File: src/rtl/product_accumulator_pkg.sv
// Shared widths and FSM state encodings for the product accumulator slice.
package product_accumulator_pkg;
   localparam int PW    = 8;
   localparam int ACC_W = 11;
   localparam int CNT_W = 4;

   localparam logic [1:0] ST_IDLE  = 2'd0;
   localparam logic [1:0] ST_ACCUM = 2'd1;
   localparam logic [1:0] ST_DONE  = 2'd2;
endpackage

File: src/rtl/product_accumulator_if.sv
// Bus between a product source / result consumer (master) and the accumulator (slave).
// Handshakes: a product beat transfers on a rising clk edge where p_valid & p_ready (p_ready already
// includes ena); the result is offered while sum_valid is high and is taken by sum_ack in that state.
interface product_accumulator_if;
   import product_accumulator_pkg::*;

   logic             ena;
   logic             start;
   logic [CNT_W-1:0] num_terms;
   logic             p_valid;
   logic [PW-1:0]    p;
   logic             p_ready;
   logic [ACC_W-1:0] sum;
   logic             sum_valid;
   logic             sum_ack;
   logic             overflow;
   logic             busy;
   logic [1:0]       state_dbg;

   modport master (
      output ena, start, num_terms, p_valid, p, sum_ack,
      input  p_ready, sum, sum_valid, overflow, busy, state_dbg
   );

   modport slave (
      input  ena, start, num_terms, p_valid, p, sum_ack,
      output p_ready, sum, sum_valid, overflow, busy, state_dbg
   );
endinterface

File: src/rtl/product_accumulator_sat_adder.sv
// Combinational saturating adder: ACC_W-bit accumulator plus zero-extended PW-bit product.
module product_accumulator_sat_adder
   import product_accumulator_pkg::*;
(
   input  logic [ACC_W-1:0] a,
   input  logic [PW-1:0]    b,
   output logic [ACC_W-1:0] y,
   output logic             sat
);
   logic [ACC_W:0] full;

   always_comb begin
      full = {1'b0, a} + {{(ACC_W + 1 - PW){1'b0}}, b};
      sat  = full[ACC_W];
      y    = sat ? {ACC_W{1'b1}} : full[ACC_W-1:0];
   end
endmodule

File: src/rtl/product_accumulator.sv
// Accumulates a programmed number of multiplier products into a saturating sum
// and offers the result to a consumer under a valid/ack handshake.
module product_accumulator
   import product_accumulator_pkg::*;
(
   input  logic                  clk,
   input  logic                  rst,
   product_accumulator_if.slave  bus
);
   logic [1:0]       state_q, state_d;
   logic [ACC_W-1:0] acc_q, acc_d;
   logic [CNT_W-1:0] count_q, count_d;
   logic             overflow_q, overflow_d;
   logic [ACC_W-1:0] add_y;
   logic             add_sat;

   product_accumulator_sat_adder u_sat_adder (
      .a   (acc_q),
      .b   (bus.p),
      .y   (add_y),
      .sat (add_sat)
   );

   always_comb begin
      state_d    = state_q;
      acc_d      = acc_q;
      count_d    = count_q;
      overflow_d = overflow_q;
      // With ena low nothing moves, so every update sits under this guard.
      if (bus.ena) begin
         case (state_q)
            ST_IDLE: begin
               if (bus.start) begin
                  acc_d      = '0;
                  overflow_d = 1'b0;
                  if (bus.num_terms != '0) begin
                     count_d = bus.num_terms;
                     state_d = ST_ACCUM;
                  end else begin
                     state_d = ST_DONE;
                  end
               end
            end
            ST_ACCUM: begin
               if (bus.p_valid) begin
                  acc_d      = add_y;
                  overflow_d = overflow_q | add_sat;
                  count_d    = count_q - CNT_W'(1);
                  if (count_q == CNT_W'(1)) state_d = ST_DONE;
               end
            end
            ST_DONE: begin
               if (bus.sum_ack) state_d = ST_IDLE;
            end
            default: state_d = ST_IDLE;
         endcase
      end
   end

   always_ff @(posedge clk or posedge rst) begin
      if (rst) begin
         state_q    <= ST_IDLE;
         acc_q      <= '0;
         count_q    <= '0;
         overflow_q <= 1'b0;
      end else begin
         state_q    <= state_d;
         acc_q      <= acc_d;
         count_q    <= count_d;
         overflow_q <= overflow_d;
      end
   end

   // acc is only cleared by start, so it doubles as the held result register.
   assign bus.sum       = acc_q;
   assign bus.sum_valid = (state_q == ST_DONE);
   assign bus.p_ready   = (state_q == ST_ACCUM) & bus.ena;
   assign bus.overflow  = overflow_q;
   assign bus.busy      = (state_q != ST_IDLE);
   assign bus.state_dbg = state_q;
endmodule
File: src/flat_wrapper.sv
// flat-port wrapper written by rule: the top's interface ports become plain ports
module product_accumulator_flat import product_accumulator_pkg::*;
  (clk, rst, bus_ena, bus_start, bus_num_terms, bus_p_valid, bus_p, bus_sum_ack, bus_p_ready, bus_sum, bus_sum_valid, bus_overflow, bus_busy, bus_state_dbg);
  product_accumulator_if bus_i ();
  input  logic clk;
  input  logic rst;
  input wire logic [$bits(bus_i.ena)-1:0] bus_ena;
  input wire logic [$bits(bus_i.start)-1:0] bus_start;
  input wire logic [$bits(bus_i.num_terms)-1:0] bus_num_terms;
  input wire logic [$bits(bus_i.p_valid)-1:0] bus_p_valid;
  input wire logic [$bits(bus_i.p)-1:0] bus_p;
  input wire logic [$bits(bus_i.sum_ack)-1:0] bus_sum_ack;
  output wire logic [$bits(bus_i.p_ready)-1:0] bus_p_ready;
  output wire logic [$bits(bus_i.sum)-1:0] bus_sum;
  output wire logic [$bits(bus_i.sum_valid)-1:0] bus_sum_valid;
  output wire logic [$bits(bus_i.overflow)-1:0] bus_overflow;
  output wire logic [$bits(bus_i.busy)-1:0] bus_busy;
  output wire logic [$bits(bus_i.state_dbg)-1:0] bus_state_dbg;
  assign bus_i.ena = bus_ena;
  assign bus_i.start = bus_start;
  assign bus_i.num_terms = bus_num_terms;
  assign bus_i.p_valid = bus_p_valid;
  assign bus_i.p = bus_p;
  assign bus_i.sum_ack = bus_sum_ack;
  assign bus_p_ready = bus_i.p_ready;
  assign bus_sum = bus_i.sum;
  assign bus_sum_valid = bus_i.sum_valid;
  assign bus_overflow = bus_i.overflow;
  assign bus_busy = bus_i.busy;
  assign bus_state_dbg = bus_i.state_dbg;
  product_accumulator u_core (.clk(clk), .rst(rst), .bus(bus_i));
endmodule
File: config.mk
export PLATFORM = ihp-sg13g2
export DESIGN_NAME = product_accumulator_flat
export DESIGN_NICKNAME = d
export VERILOG_FILES = /design/src/rtl/product_accumulator_pkg.sv /design/src/rtl/product_accumulator_if.sv /design/src/rtl/product_accumulator_sat_adder.sv /design/src/rtl/product_accumulator.sv /design/src/flat_wrapper.sv
export SDC_FILE = /design/constraint.sdc
export NUM_CORES = 1
export LEC_CHECK = 0
export BUFFER_PORTS_ARGS = -buffer_cell sg13g2_buf_2
export CORE_MARGIN = 22
export CORE_UTILIZATION = 45
export CTS_BUF_LIST = sg13g2_buf_8
export CTS_CLUSTER_SIZE = 4
export DETAILED_ROUTE_END_ITERATION = 12
export PLACE_DENSITY_LB_ADDON = 0.08
export RECOVER_POWER = 100
export SYNTH_ARGS = -nofsm -noshare
export SYNTH_HDL_FRONTEND = slang
export SYNTH_HIERARCHICAL = 1
export SYNTH_SLANG_ARGS = --single-unit
export TNS_END_PERCENT = 10
File: constraint.sdc
create_clock -name clk -period 1.7 [get_ports clk]
set_input_delay 0.34 -clock clk [delete_from_list [all_inputs] [get_ports clk]]
set_output_delay 0.34 -clock clk [all_outputs]
set_load 0.02 [all_outputs]
== Word-level counts from Yosys, hierarchy flattened ==
Cells that the tools add are included.

* Register bits after elaboration: 18
* Input bits: 18
* Output and inout port bits: 17
* Word-level logic and storage cells: 40

* Add/sub/neg operators: 2
* Eq/ne operators: 8
* Mux-type cells: 17
* Bitwise operators: 2
* Reductions and logical operators: 7

{| class="wikitable"
|+ Operators by type and width
! cell !! number
|-
| two-way mux 11 bit || 3
|-
| case mux 11 bit (2 select lines) || 1
|-
| adder 11 x 8 -> 12 bit || 1
|-
| two-way mux 4 bit || 3
|-
| two-way mux 2 bit || 5
|-
| AND reduction 5 bit || 2
|-
| case mux 4 bit (2 select lines) || 1
|-
| != test 2 bit (second input constant) || 3
|-
| case mux 2 bit (3 select lines) || 1
|-
| equality test 4 x 1 -> 1 bit (second input constant) || 1
|-
| != test 2 x 1 -> 1 bit (second input constant) || 2
|-
| AND reduction 4 bit || 1
|-
| nonzero test 2 bit || 2
|-
| nonzero test 4 bit || 1
|-
| subtractor 4 x 1 -> 4 bit (second input constant) || 1
|-
| equality test 2 x 1 -> 1 bit (second input constant) || 1
|-
| equality test 2 bit (second input constant) || 1
|-
| zero test 2 bit || 1
|-
| two-way mux 1 bit || 2
|-
| case mux 1 bit (2 select lines) || 1
|-
| bitwise AND 1 bit || 1
|-
| OR 1 bit || 1
|}

== Logic depth before layout (Yosys ltp) ==
Gate-level depths: netlist of run 1.

* Depth after elaboration: 4
* Depth in mapped cells: 9
* Depth with buffers taken out: 8

== Modules after synthesis ==
Netlist of run 1, hierarchy kept.

{| class="wikitable"
|+ By module, submodules not included
! module !! times used !! cells each !! area an instance (um^2)
|-
| product_accumulator || 1 || 97 || 1,674.2
|-
| product_accumulator_sat_adder || 1 || 89 || 905.3
|}

== Least setup slack after synthesis of run 1 ==
OpenSTA, ideal clock, no wires.

* Path type: input port to flip-flop
* Start: input bus_p[4]
* End: register u_core.acc_q[8] (netlist: u_core/bus.sum[8])
* Data arrival time: 1,384 ps
* Data required time: 1,582 ps
* Slack: 198 ps
* Stages on the path: 9
* Buffers on the path: 1
* Cells stage by stage: buf_1 -> xnor2_1 -> nand2b_1 -> or4_2 -> a21oi_2 -> or2_2 -> mux2_1 -> a22oi_1 -> inv_1

* Longest elaborated chain between the ends: 4

{| class="wikitable"
|+ Ends and longest elaborated chain
! element !! RTL line !! source
|-
| start, declared || flat_wrapper.sv:11 || <nowiki>input wire logic [$bits(bus_i.p)-1:0] bus_p;</nowiki>
|-
| adder 11 x 8 -> 12 bit || product_accumulator_sat_adder.sv:13 || <nowiki>full = {1'b0, a} + {{(ACC_W + 1 - PW){1'b0}}, b};</nowiki>
|-
| two-way mux 11 bit || product_accumulator_sat_adder.sv:15 || <nowiki>y = sat ? {ACC_W{1'b1}} : full[ACC_W-1:0];</nowiki>
|-
| named net u_core.add_y[8] || product_accumulator.sv:14 || <nowiki>logic [ACC_W-1:0] add_y;</nowiki>
|-
| two-way mux 11 bit || product_accumulator.sv:45 || <nowiki>if (bus.p_valid) begin</nowiki>
|-
| case mux 11 bit (2 select lines) || product_accumulator.sv:31 || <nowiki>case (state_q)</nowiki>
|-
| end signal, assigned || product_accumulator.sv:63 || <nowiki>acc_q <= '0;</nowiki>
|-
| end signal, assigned || product_accumulator.sv:68 || <nowiki>acc_q <= acc_d;</nowiki>
|-
| end, declared || product_accumulator.sv:11 || <nowiki>logic [ACC_W-1:0] acc_q, acc_d;</nowiki>
|}

The timed path passes the listed nets, and every way through them passes these cells. The select of a mux whose other input is x is not followed.
A chain may end at the register's enable or synchronous reset.

== Worst setup path after layout of run 1 ==
* Start: input bus_p[0]
* End: register u_core.acc_q[5] (netlist: u_core/bus.sum[5])

The elaborated chain is that of the path after synthesis.

==> impl_metrics.ini, run 1 <==
[critical_path]
required_ns = 1.73
r2r_start = u_core/bus.sum[5]$_DFFE_PP0P_
startpoint = bus_p[0]
endpoint_kind = register
endpoint = u_core/bus.sum[5]$_DFFE_PP0P_
timing.rr.end = u_core/bus.overflow$_DFFE_PP0P_
cp_max_fo = 7
startpoint_type = input port
crit_type = in2reg
regToRegSetupSlack_ns = 0.22
r2r_cells = 9
worstPathArrival_ns = 1.55

[layout]
layout.nets = 250
final_util = 0.546
fill_cells = 344
final_area_sq_um = 2960
area_growth_pct = 14.6
stdcell_count = 232
multi_input_area_sq_um = 1440
regArea_sq_um = 882
drive_gt1_frac = 0.129
antenna_cells = 0

[logic_synthesis]
syn-mean-instance-area_sq_um = 13.9
syn_inst = 186
synth_top_area_share = 0.342
synth_seq_area_share = 0.342
synth_seq_cells = 18
syn_area_sq_um = 2580
yosys_warnings = 5
synth_area_leaders = dfrbpq_1 (34%), o21ai_1 (6.7%), a22oi_1 (5.9%), inv_1 (5.3%), xnor2_1 (4.5%)
yosys.area.top_type = dfrbpq_1
synthesis.nets = 204
ys_types = 30
yosys_most_used_dff = dfrbpq_1

[cts]
h-tree-depth = 2
clk_latency_ns = 0.14
clk_pin_slew_ns = 0.03
cts_setup_buffers = 0
cts.path.max_buffers = 2
numCtsBuffers = 5
cts-resized-gates = 0
hold_buffers = 0
root_buffer = buf_8
clock_sinks = 18
tritoncts = built

[grt]
grt_max_degree = 9
antenna_found_initial = 0
grt_pass1_wl_mm = 8.37
grt_pass1_vias = 1442
overflow = 0
grt_usage = 0.0516

[floorplanning]
ios = 35
die_w_microns = 120
num_rows = 19
taps = 0
die-height_microns = 120
start_util = 0.477
core_area_sq_um = 5410
dieArea_sq_um = 14300

[detailed_routing]
first_pass_iters = 4
routed-wl-metal3_mm = 2.17
route.detailed.drc = 0
wl_per_cell_microns = 22.2
antenna_left = 0
num_vias = 1404
avgViaCountPerCell = 6.05
topRoutingLayerUsed = Metal4
wl_mm = 5.16
metal4_length_microns = 105
drtIter0Drc = 116
drt-metal2-wl_mm = 2.88

[placed_design]
hpwl_mm = 4.15
numPortBuffers = 34
place_area_sq_um = 2860
dpl.cell_count = 225
place.gp.congestion = 0.512

[run_status]
status = finished, final reports clean

[pwr]
powerDensity_nw_per_um2 = 749
p_leak_uw = 0.163
vdd_drop_max_mv = 7.78

[timing]
fin_setup_tns_ns = 0
max_slew_margin = 0.822
min_period_ns = 1.53
rsz0062_at_grt = no
slew_violations = 0
hold_violations = 0
holdWs_ns = 0.302
fin_worst_skew_ns = 0.00158
fin_crit_sh = 0.898
worstMarginPinSlew_ns = 0.447
finalSetupViolCount = 0
fmax_mhz = 655
drv_fanout = 0

[job]
drv_cap = 0

[hold_path]
min_path_type = reg2reg
## worst min-delay path by stage
| stage | cells after the start | slack, ns | end | startpoint |
|---|---|---|---|---|
| floorplan | 2 | 0.28 | u_core/count_q[1]$_DFFE_PP0P_ | u_core/count_q[1]$_DFFE_PP0P_ |
| global placement | 2 | 0.29 | u_core/bus.overflow$_DFFE_PP0P_ | u_core/bus.overflow$_DFFE_PP0P_ |
| detailed placement | 2 | 0.30 | u_core/bus.overflow$_DFFE_PP0P_ | u_core/bus.overflow$_DFFE_PP0P_ |
| CTS | 2 | 0.30 | u_core/bus.overflow$_DFFE_PP0P_ | u_core/bus.overflow$_DFFE_PP0P_ |
| global route | 2 | 0.32 | u_core/bus.overflow$_DFFE_PP0P_ | u_core/bus.overflow$_DFFE_PP0P_ |
| finish | 2 | 0.30 | u_core/bus.overflow$_DFFE_PP0P_ | u_core/bus.overflow$_DFFE_PP0P_ |
## layout make-up
| class | instances | share of cell area |
|---|---|---|
| clock buffer | 5 | 0.0399 |
| inverter | 25 | 0.0460 |
| clock inverter | 2 | 0.00368 |
| sequential | 18 | 0.298 |
| timing repair buffer | 46 | 0.123 |
| multi-input combinational | 136 | 0.489 |
## registers in the layout, summed over array words and instances (netlist names)
| name | count |
|---|---|
| u_core/count_q | 4 |
| u_core/bus.state_dbg | 2 |
| u_core/bus.overflow | 1 |
| u_core/bus.sum | 11 |
## critical path: stages
cell      delay (ns)
buf_1           0.08
a21o_1          0.13
a221oi_1        0.23
or4_2           0.20
a21oi_2         0.07
o21ai_1         0.10
buf_1           0.18
o21ai_1         0.09
a22oi_1         0.09
inv_1           0.04
## per-stage QoR
stage / worst slack, ns / total power, uW
2_1_floorplan: 0.198 / 1690
3_3_place_gp: 0.126 / 1880
3_5_place_dp: 0.0668 / 1910
4_1_cts: 0.207 / 2260
5_1_grt: 0.0443 / 2360
6_report: 0.174 / 2210
## synth_stat cells, types with 3 or more instances
cell      count
a22oi_1      14
mux2_1        3
nand3_1       7
nor2_1       10
xor2_1        3
mux2_2        3
buf_8         3
nor2b_1       4
a21oi_1       7
or2_1         3
a221oi_1      5
nand2b_1      7
xnor2_1       8
and3_1        5
a21o_1        6
nand4_1       4
dfrbpq_1     18
nand2_1      15
and2_1        4
inv_1        25
o21ai_1      19
## cell families (layout without fill, tap and decap cells)
logic type	Yosys count	count (layout)	synth area share
AOI/OAI and AO/OA	52	52	0.214
DFF	18	18	0.342
muxes	6	6	0.0443
xor gates and xnor gates	11	11	0.0619
and+or+nand+nor	67	67	0.241
buffers and inverters	32	78	0.0971
## per-layer routing
metal | vias up | GRT usage
Metal2 | 620 | 0.139
Metal5 | - | 0
Metal1 | 750 | -
Metal4 | 0 | 0
Metal3 | 34 | 0.0753
## layout by cell type, fill, tap and decap left out, types with 6 or more instances in the layout
cell and instances:
buf_1 29, inv_1 27, o21ai_1 19, dfrbpq_1 18
buf_2 17, nand2_1 15, a22oi_1 14, nor2_1 10
xnor2_1 8, nand3_1 7, nand2b_1 7, a21oi_1 7
a21o_1 6
## report_power, final
group	switching (uW)	internal [uW]
logic	541	421
registers	119	795
clock network	118	220
total	778	1440
No activity file was read; power rests on OpenSTA's default activity.
==> run 2: changes to the inputs <==
--- a/config.mk
+++ b/config.mk
@@ -7,7 +7,7 @@
 export LEC_CHECK = 0
 export BUFFER_PORTS_ARGS = -buffer_cell sg13g2_buf_2
 export CORE_MARGIN = 22
-export CORE_UTILIZATION = 45
+export CORE_UTILIZATION = 50
 export CTS_BUF_LIST = sg13g2_buf_8
 export CTS_CLUSTER_SIZE = 4
 export DETAILED_ROUTE_END_ITERATION = 12
==> run 2 against run 1 <==
  * Sequential power about the same
  * First-iteration DRC count shrank 41%
  * Sequential share of layout area increased by 0.055 points
  * Largest power group unchanged
==> impl_metrics.ini, run 2 (synthesis gave the netlist of run 1 again) <==
[detailed_routing]
wl_mm = 5.07
routed-wl-metal3_mm = 2.09
drtIter0Drc = 68
metal4_length_microns = 130
avgViaCountPerCell = 6.15
wl_per_cell_microns = 21.8
drt-metal2-wl_mm = 2.85
num_vias = 1426
antenna_left = 0
route.detailed.drc = 0
first_pass_iters = 4

[floorplanning]
dieArea_sq_um = 13400
taps = 0
core_area_sq_um = 4870
start_util = 0.530
ios = 35
die-height_microns = 116
die_w_microns = 116
num_rows = 18

[critical_path]
cp_max_fo = 7
crit_type = in2reg
worstPathArrival_ns = 1.51
critPathTopFamily = compound AO/OA/AOI/OAI gates
critical_path.slowest_cell = or4_2
crit_chain = buf_2 > a21o_1 > a221oi_1 > or4_2 > a21oi_1 > o21ai_1 > buf_1 > inv_1 > nand3_1 > a22oi_1
path_buf_inv = 3
required_ns = 1.71
slowest_delay_ns = 0.29
startpoint_type = input port
endpoint_kind = register

[timing]
min_period_ns = 1.49
fin_worst_skew_ns = 0.000693
finalSetupViolCount = 0
max_slew_margin = 0.830
rsz0062_at_grt = no
fmax_mhz = 669
hold_violations = 0
fin_crit_sh = 0.879
fin_setup_tns_ns = 0
worstMarginPinSlew_ns = 0.425
slew_violations = 0
drv_fanout = 0
setup_ws_ns = 0.205

[job]
drv_cap = 0

[cts]
cts_setup_buffers = 0
hold_buffers = 0
root_buffer = buf_8
clk_pin_slew_ns = 0.02
numCtsBuffers = 5
cts.path.max_buffers = 2
clk_latency_ns = 0.14
cts-resized-gates = 0
h-tree-depth = 2
tritoncts = built
clock_sinks = 18

[grt]
top_usage_layer = Metal2
grt_pass1_wl_mm = 8.33
grt_max_degree = 9
grt_util_metal2 = 0.147
grt_usage = 0.0537
overflow = 0
antenna_found_initial = 0
grt_use_metal4 = 0
grt_pass1_vias = 1401
metal3_usage = 0.0771

[pwr]
vdd_drop_max_mv = 6.13
pwr-share-seq = 0.414
intPower_uw = 1430
p_sw_uw = 773
p_leak_uw = 0.131
powerDensity_nw_per_um2 = 748
p_comb_frac = 0.434
clockPowerShare = 0.151
switching_share = 0.350

[layout]
largest_reg_flops = 11
antenna_cells = 0
layout_common_cells = buf_1 (29), inv_1 (27), o21ai_1 (19), dfrbpq_1 (18), buf_2 (17)
layout.nets = 250
regArea_sq_um = 882
drive_gt1_frac = 0.125
fill_cells = 292
multi_input_area_sq_um = 1440
area_growth_pct = 14.3
mostFrequentLayoutCell = buf_1

[hold_path]
min_path_type = reg2reg

[run_status]
status = finished, final reports clean

[placed_design]
place.gp.congestion = 0.522
numPortBuffers = 34
dp_slack_ns = 0.115
hpwl_mm = 4.08
## run 2: changes by cell type in the layout (fill, tap and decap cells not counted)
cell,delta
a21oi_1,+1
a21oi_2,-1
## run 2: routing by layer
layer   vias up  part of all wire
Metal5        -                 0
Metal1      749                 -
Metal4        0             0.026
Metal3       46              0.41
Metal2      631              0.56
## run 2: per-stage QoR
step | hold WS (ns) | power, uW | utilization | area, sq um | std cells
floorplan | 0.280 | 1690 | - | 2580 | 186
global placement | 0.293 | 1890 | 0.588 | 2860 | 225
detailed placement | 0.296 | 1910 | 0.588 | 2860 | 225
CTS | 0.303 | 2260 | 0.614 | 2990 | 232
global route | 0.329 | 2360 | 0.606 | 2950 | 232
finish | 0.301 | 2210 | 0.606 | 2950 | 232
## run 2: cell type report
class,count,share of cell area
clock buffer,5,0.0400
timing repair buffer,46,0.124
multi-input combinational,136,0.488
clock inverter,2,0.00369
sequential,18,0.299
inverter,25,0.0461
## run 2: path summary, 6_finish.rpt
path / cells after the start / startpoint / slack, ns / endpoint
worst max-delay path: 10 / bus_p[0] / 0.21 / u_core/bus.overflow$_DFFE_PP0P_
worst min-delay path: 2 / u_core/bus.overflow$_DFFE_PP0P_ / 0.30 / u_core/bus.overflow$_DFFE_PP0P_
worst max register to register: 9 / u_core/bus.sum[0]$_DFFE_PP0P_ / 0.23 / u_core/bus.overflow$_DFFE_PP0P_
worst min register to register: 2 / u_core/bus.overflow$_DFFE_PP0P_ / 0.30 / u_core/bus.overflow$_DFFE_PP0P_
max in group asynchronous: 3 / rst / 0.93 / u_core/count_q[0]$_DFFE_PP0P_
min in group asynchronous: 2 / rst / 0.48 / u_core/bus.sum[5]$_DFFE_PP0P_
## run 2: power groups by stage
stage	combinational, uW	sequential, uW	clock, uW
final	958	915	334
after global routing	1070	935	355
after CTS	995	918	342
after detailed placement	990	919	0
after global placement	970	916	0
after floorplan	732	959	0
## run 2: worst min-delay path, delay by kind of cell (launching register included)
family          cells  cell delay, ns
compound gates      1            0.05
flops               1            0.17
buf+inv             1            0.04
==> run 3: changes to the inputs <==
--- a/config.mk
+++ b/config.mk
@@ -5,6 +5,7 @@
 export SDC_FILE = /design/constraint.sdc
 export NUM_CORES = 1
 export LEC_CHECK = 0
+export ABC_AREA = 1
 export BUFFER_PORTS_ARGS = -buffer_cell sg13g2_buf_2
 export CORE_MARGIN = 22
 export CORE_UTILIZATION = 50
==> run 3 against run 2 <==
  * Sequential power decreased by 1%
  * Clock power about the same
  * Clock skew increased by 0.0010 ns
  * Register-to-register slack about the same
==> impl_metrics.ini, run 3 <==
[timing]
finalSetupViolCount = 0
hold_violations = 0
slew_violations = 0
worstMarginPinSlew_ns = 0.365
rsz0062_at_grt = no
fin_worst_skew_ns = 0.00169
max_slew_margin = 0.855
fin_setup_tns_ns = 0
fmax_mhz = 668
drv_fanout = 0
fin_crit_sh = 0.880
min_period_ns = 1.50

[logic_synthesis]
yosys_most_used_dff = dfrbpq_1
synth_area_leaders = dfrbpq_1 (36%), nand2_1 (20%), inv_1 (7.3%), o21ai_1 (6.6%), nand3_1 (5.9%)
synth_seq_area_share = 0.356
yosys.area.top_type = dfrbpq_1
synth-compound-area-share = 0.0894
synth-simple-area-share = 0.402
synth_seq_cells = 18
synth_xor_xnor_area_share = 0.0469
syn_area_sq_um = 2470
synthesis.nets = 228
synth_most_common_cell = nand2_1
synth_top_area_share = 0.356
syn-mean-instance-area_sq_um = 11.8
syn_inst = 210
ys_types = 23
yosys_warnings = 5
synth_comb_area_leader = simple AND/OR/NAND/NOR gates
synthTopCellsByCount = nand2_1 (68), inv_1 (33), dfrbpq_1 (18), o21ai_1 (18), nand3_1 (16)
yosys-mux-area-fraction = 0

[detailed_routing]
topRoutingLayerUsed = Metal4
wl_per_cell_microns = 17.3
drtIter0Drc = 36
route.detailed.drc = 0
routed-wl-metal3_mm = 2.10
avgViaCountPerCell = 5.20
num_vias = 1320
first_pass_iters = 4
antenna_left = 0
wl_mm = 4.40
drt-metal2-wl_mm = 2.25
metal4_length_microns = 39

[layout]
multi_input_area_sq_um = 1310
area_growth_pct = 14.9
fill_cells = 307
layout_common_cells = nand2_1 (71), inv_1 (35), buf_1 (22)
antenna_cells = 0
layout.nets = 272
regArea_sq_um = 882
largest_reg_flops = 11
mostFrequentLayoutCell = nand2_1
final_util = 0.596
drive_gt1_frac = 0.134

[grt]
grt_usage = 0.0515
antenna_found_initial = 0
grt_pass1_wl_mm = 7.50
overflow = 0
grt_max_degree = 9
grt_pass1_vias = 1356

[cts]
root_buffer = buf_8
clock_sinks = 18
clk_pin_slew_ns = 0.02
cts.path.max_buffers = 2
cts-resized-gates = 0
hold_buffers = 0
clk_latency_ns = 0.14
cts_setup_buffers = 0
h-tree-depth = 2
tritoncts = built
numCtsBuffers = 5

[job]
drv_cap = 0

[critical_path]
path_buf_inv = 3
endpoint_kind = register
startpoint_type = input port
critPathTopFamily = simple AND/OR/NAND/NOR gates
slowest_delay_ns = 0.17
crit_type = in2reg
worstPathArrival_ns = 1.50
crit_chain = buf_2 > nand2_2 > o21ai_1 > nand2_2 > nand3_1 > nand3_1 > nand2b_2 > nand2_1 > nand2_2 > nand3_1 > buf_1 > nand2_1 > inv_1 > o21ai_1
cp_max_fo = 8
required_ns = 1.70
critical_path.slowest_cell = buf_1

[floorplanning]
dieArea_sq_um = 13100
start_util = 0.519
die-height_microns = 114
num_rows = 18
core_area_sq_um = 4770
taps = 0
ios = 35
die_w_microns = 114

[pwr]
powerDensity_nw_per_um2 = 737
vdd_drop_max_mv = 8.70
p_leak_uw = 0.127

[placed_design]
hpwl_mm = 3.69
numPortBuffers = 34
place.gp.congestion = 0.522

[hold_path]
min_path_type = reg2reg

[run_status]
status = finished, final reports clean
==> run 3: worst paths after layout <==
path                            depth (start not counted)  slack, ns                       startpoint                              end
worst max-delay path                                   14       0.20                         bus_p[0]    u_core/bus.sum[2]$_DFFE_PP0P_
worst min-delay path                                    2       0.30  u_core/bus.overflow$_DFFE_PP0P_  u_core/bus.overflow$_DFFE_PP0P_
worst max register to register                         13       0.23    u_core/bus.sum[0]$_DFFE_PP0P_    u_core/bus.sum[2]$_DFFE_PP0P_
worst min register to register                          2       0.30  u_core/bus.overflow$_DFFE_PP0P_  u_core/bus.overflow$_DFFE_PP0P_
max in group asynchronous                               3       0.92                              rst    u_core/bus.sum[7]$_DFFE_PP0P_
min in group asynchronous                               2       0.48                              rst    u_core/count_q[1]$_DFFE_PP0P_
==> run 3: layer usage <==
| metal | GRT usage | vias up |
|---|---|---|
| Metal3 | 0.0837 | 13 |
| Metal2 | 0.128 | 561 |
| Metal4 | 0 | 0 |
| Metal1 | - | 746 |
| Metal5 | 0 | - |
==> run 3: kinds of logic (layout without fill, tap and decap cells) <==
| group | count (synthesis) | after routing |
|---|---|---|
| buf+inv | 38 | 82 |
| flops | 18 | 18 |
| compound gates | 24 | 24 |
| simple gates | 122 | 122 |
| xor+xnor | 8 | 8 |
==> run 3: layout make-up <==
type / count / area share
inverter: 35 / 0.0696
clock buffer: 5 / 0.0415
timing repair buffer: 40 / 0.114
clock inverter: 2 / 0.00383
multi-input combinational: 154 / 0.461
sequential: 18 / 0.310
==> run 3: worst reg2reg max path, delay by kind of cell (launching register included) <==
kind,cells,stage delay (ns)
flip-flops,1,0.22
AO/OA/AOI/OAI,2,0.24
buffers and inverters,2,0.20
AND/OR/NAND/NOR,9,0.69
==> run 3: power by group <==
part,internal [uW],switching (uW)
combinational,329,528
sequential,800,105
clock,220,115
total,1350,748
==> run 3: stage by stage <==
stage	instance area (sq um)	hold WS [ns]	setup slack, ns	power (uW)	cells
after detailed placement	2770	0.299	0.0762	1820	247
after global placement	2770	0.295	0.124	1820	247
after CTS	2900	0.308	0.225	2160	254
final	2840	0.305	0.203	2100	254
after floorplan	2470	0.281	0.363	1580	210
after global routing	2840	0.331	0.0604	2260	254
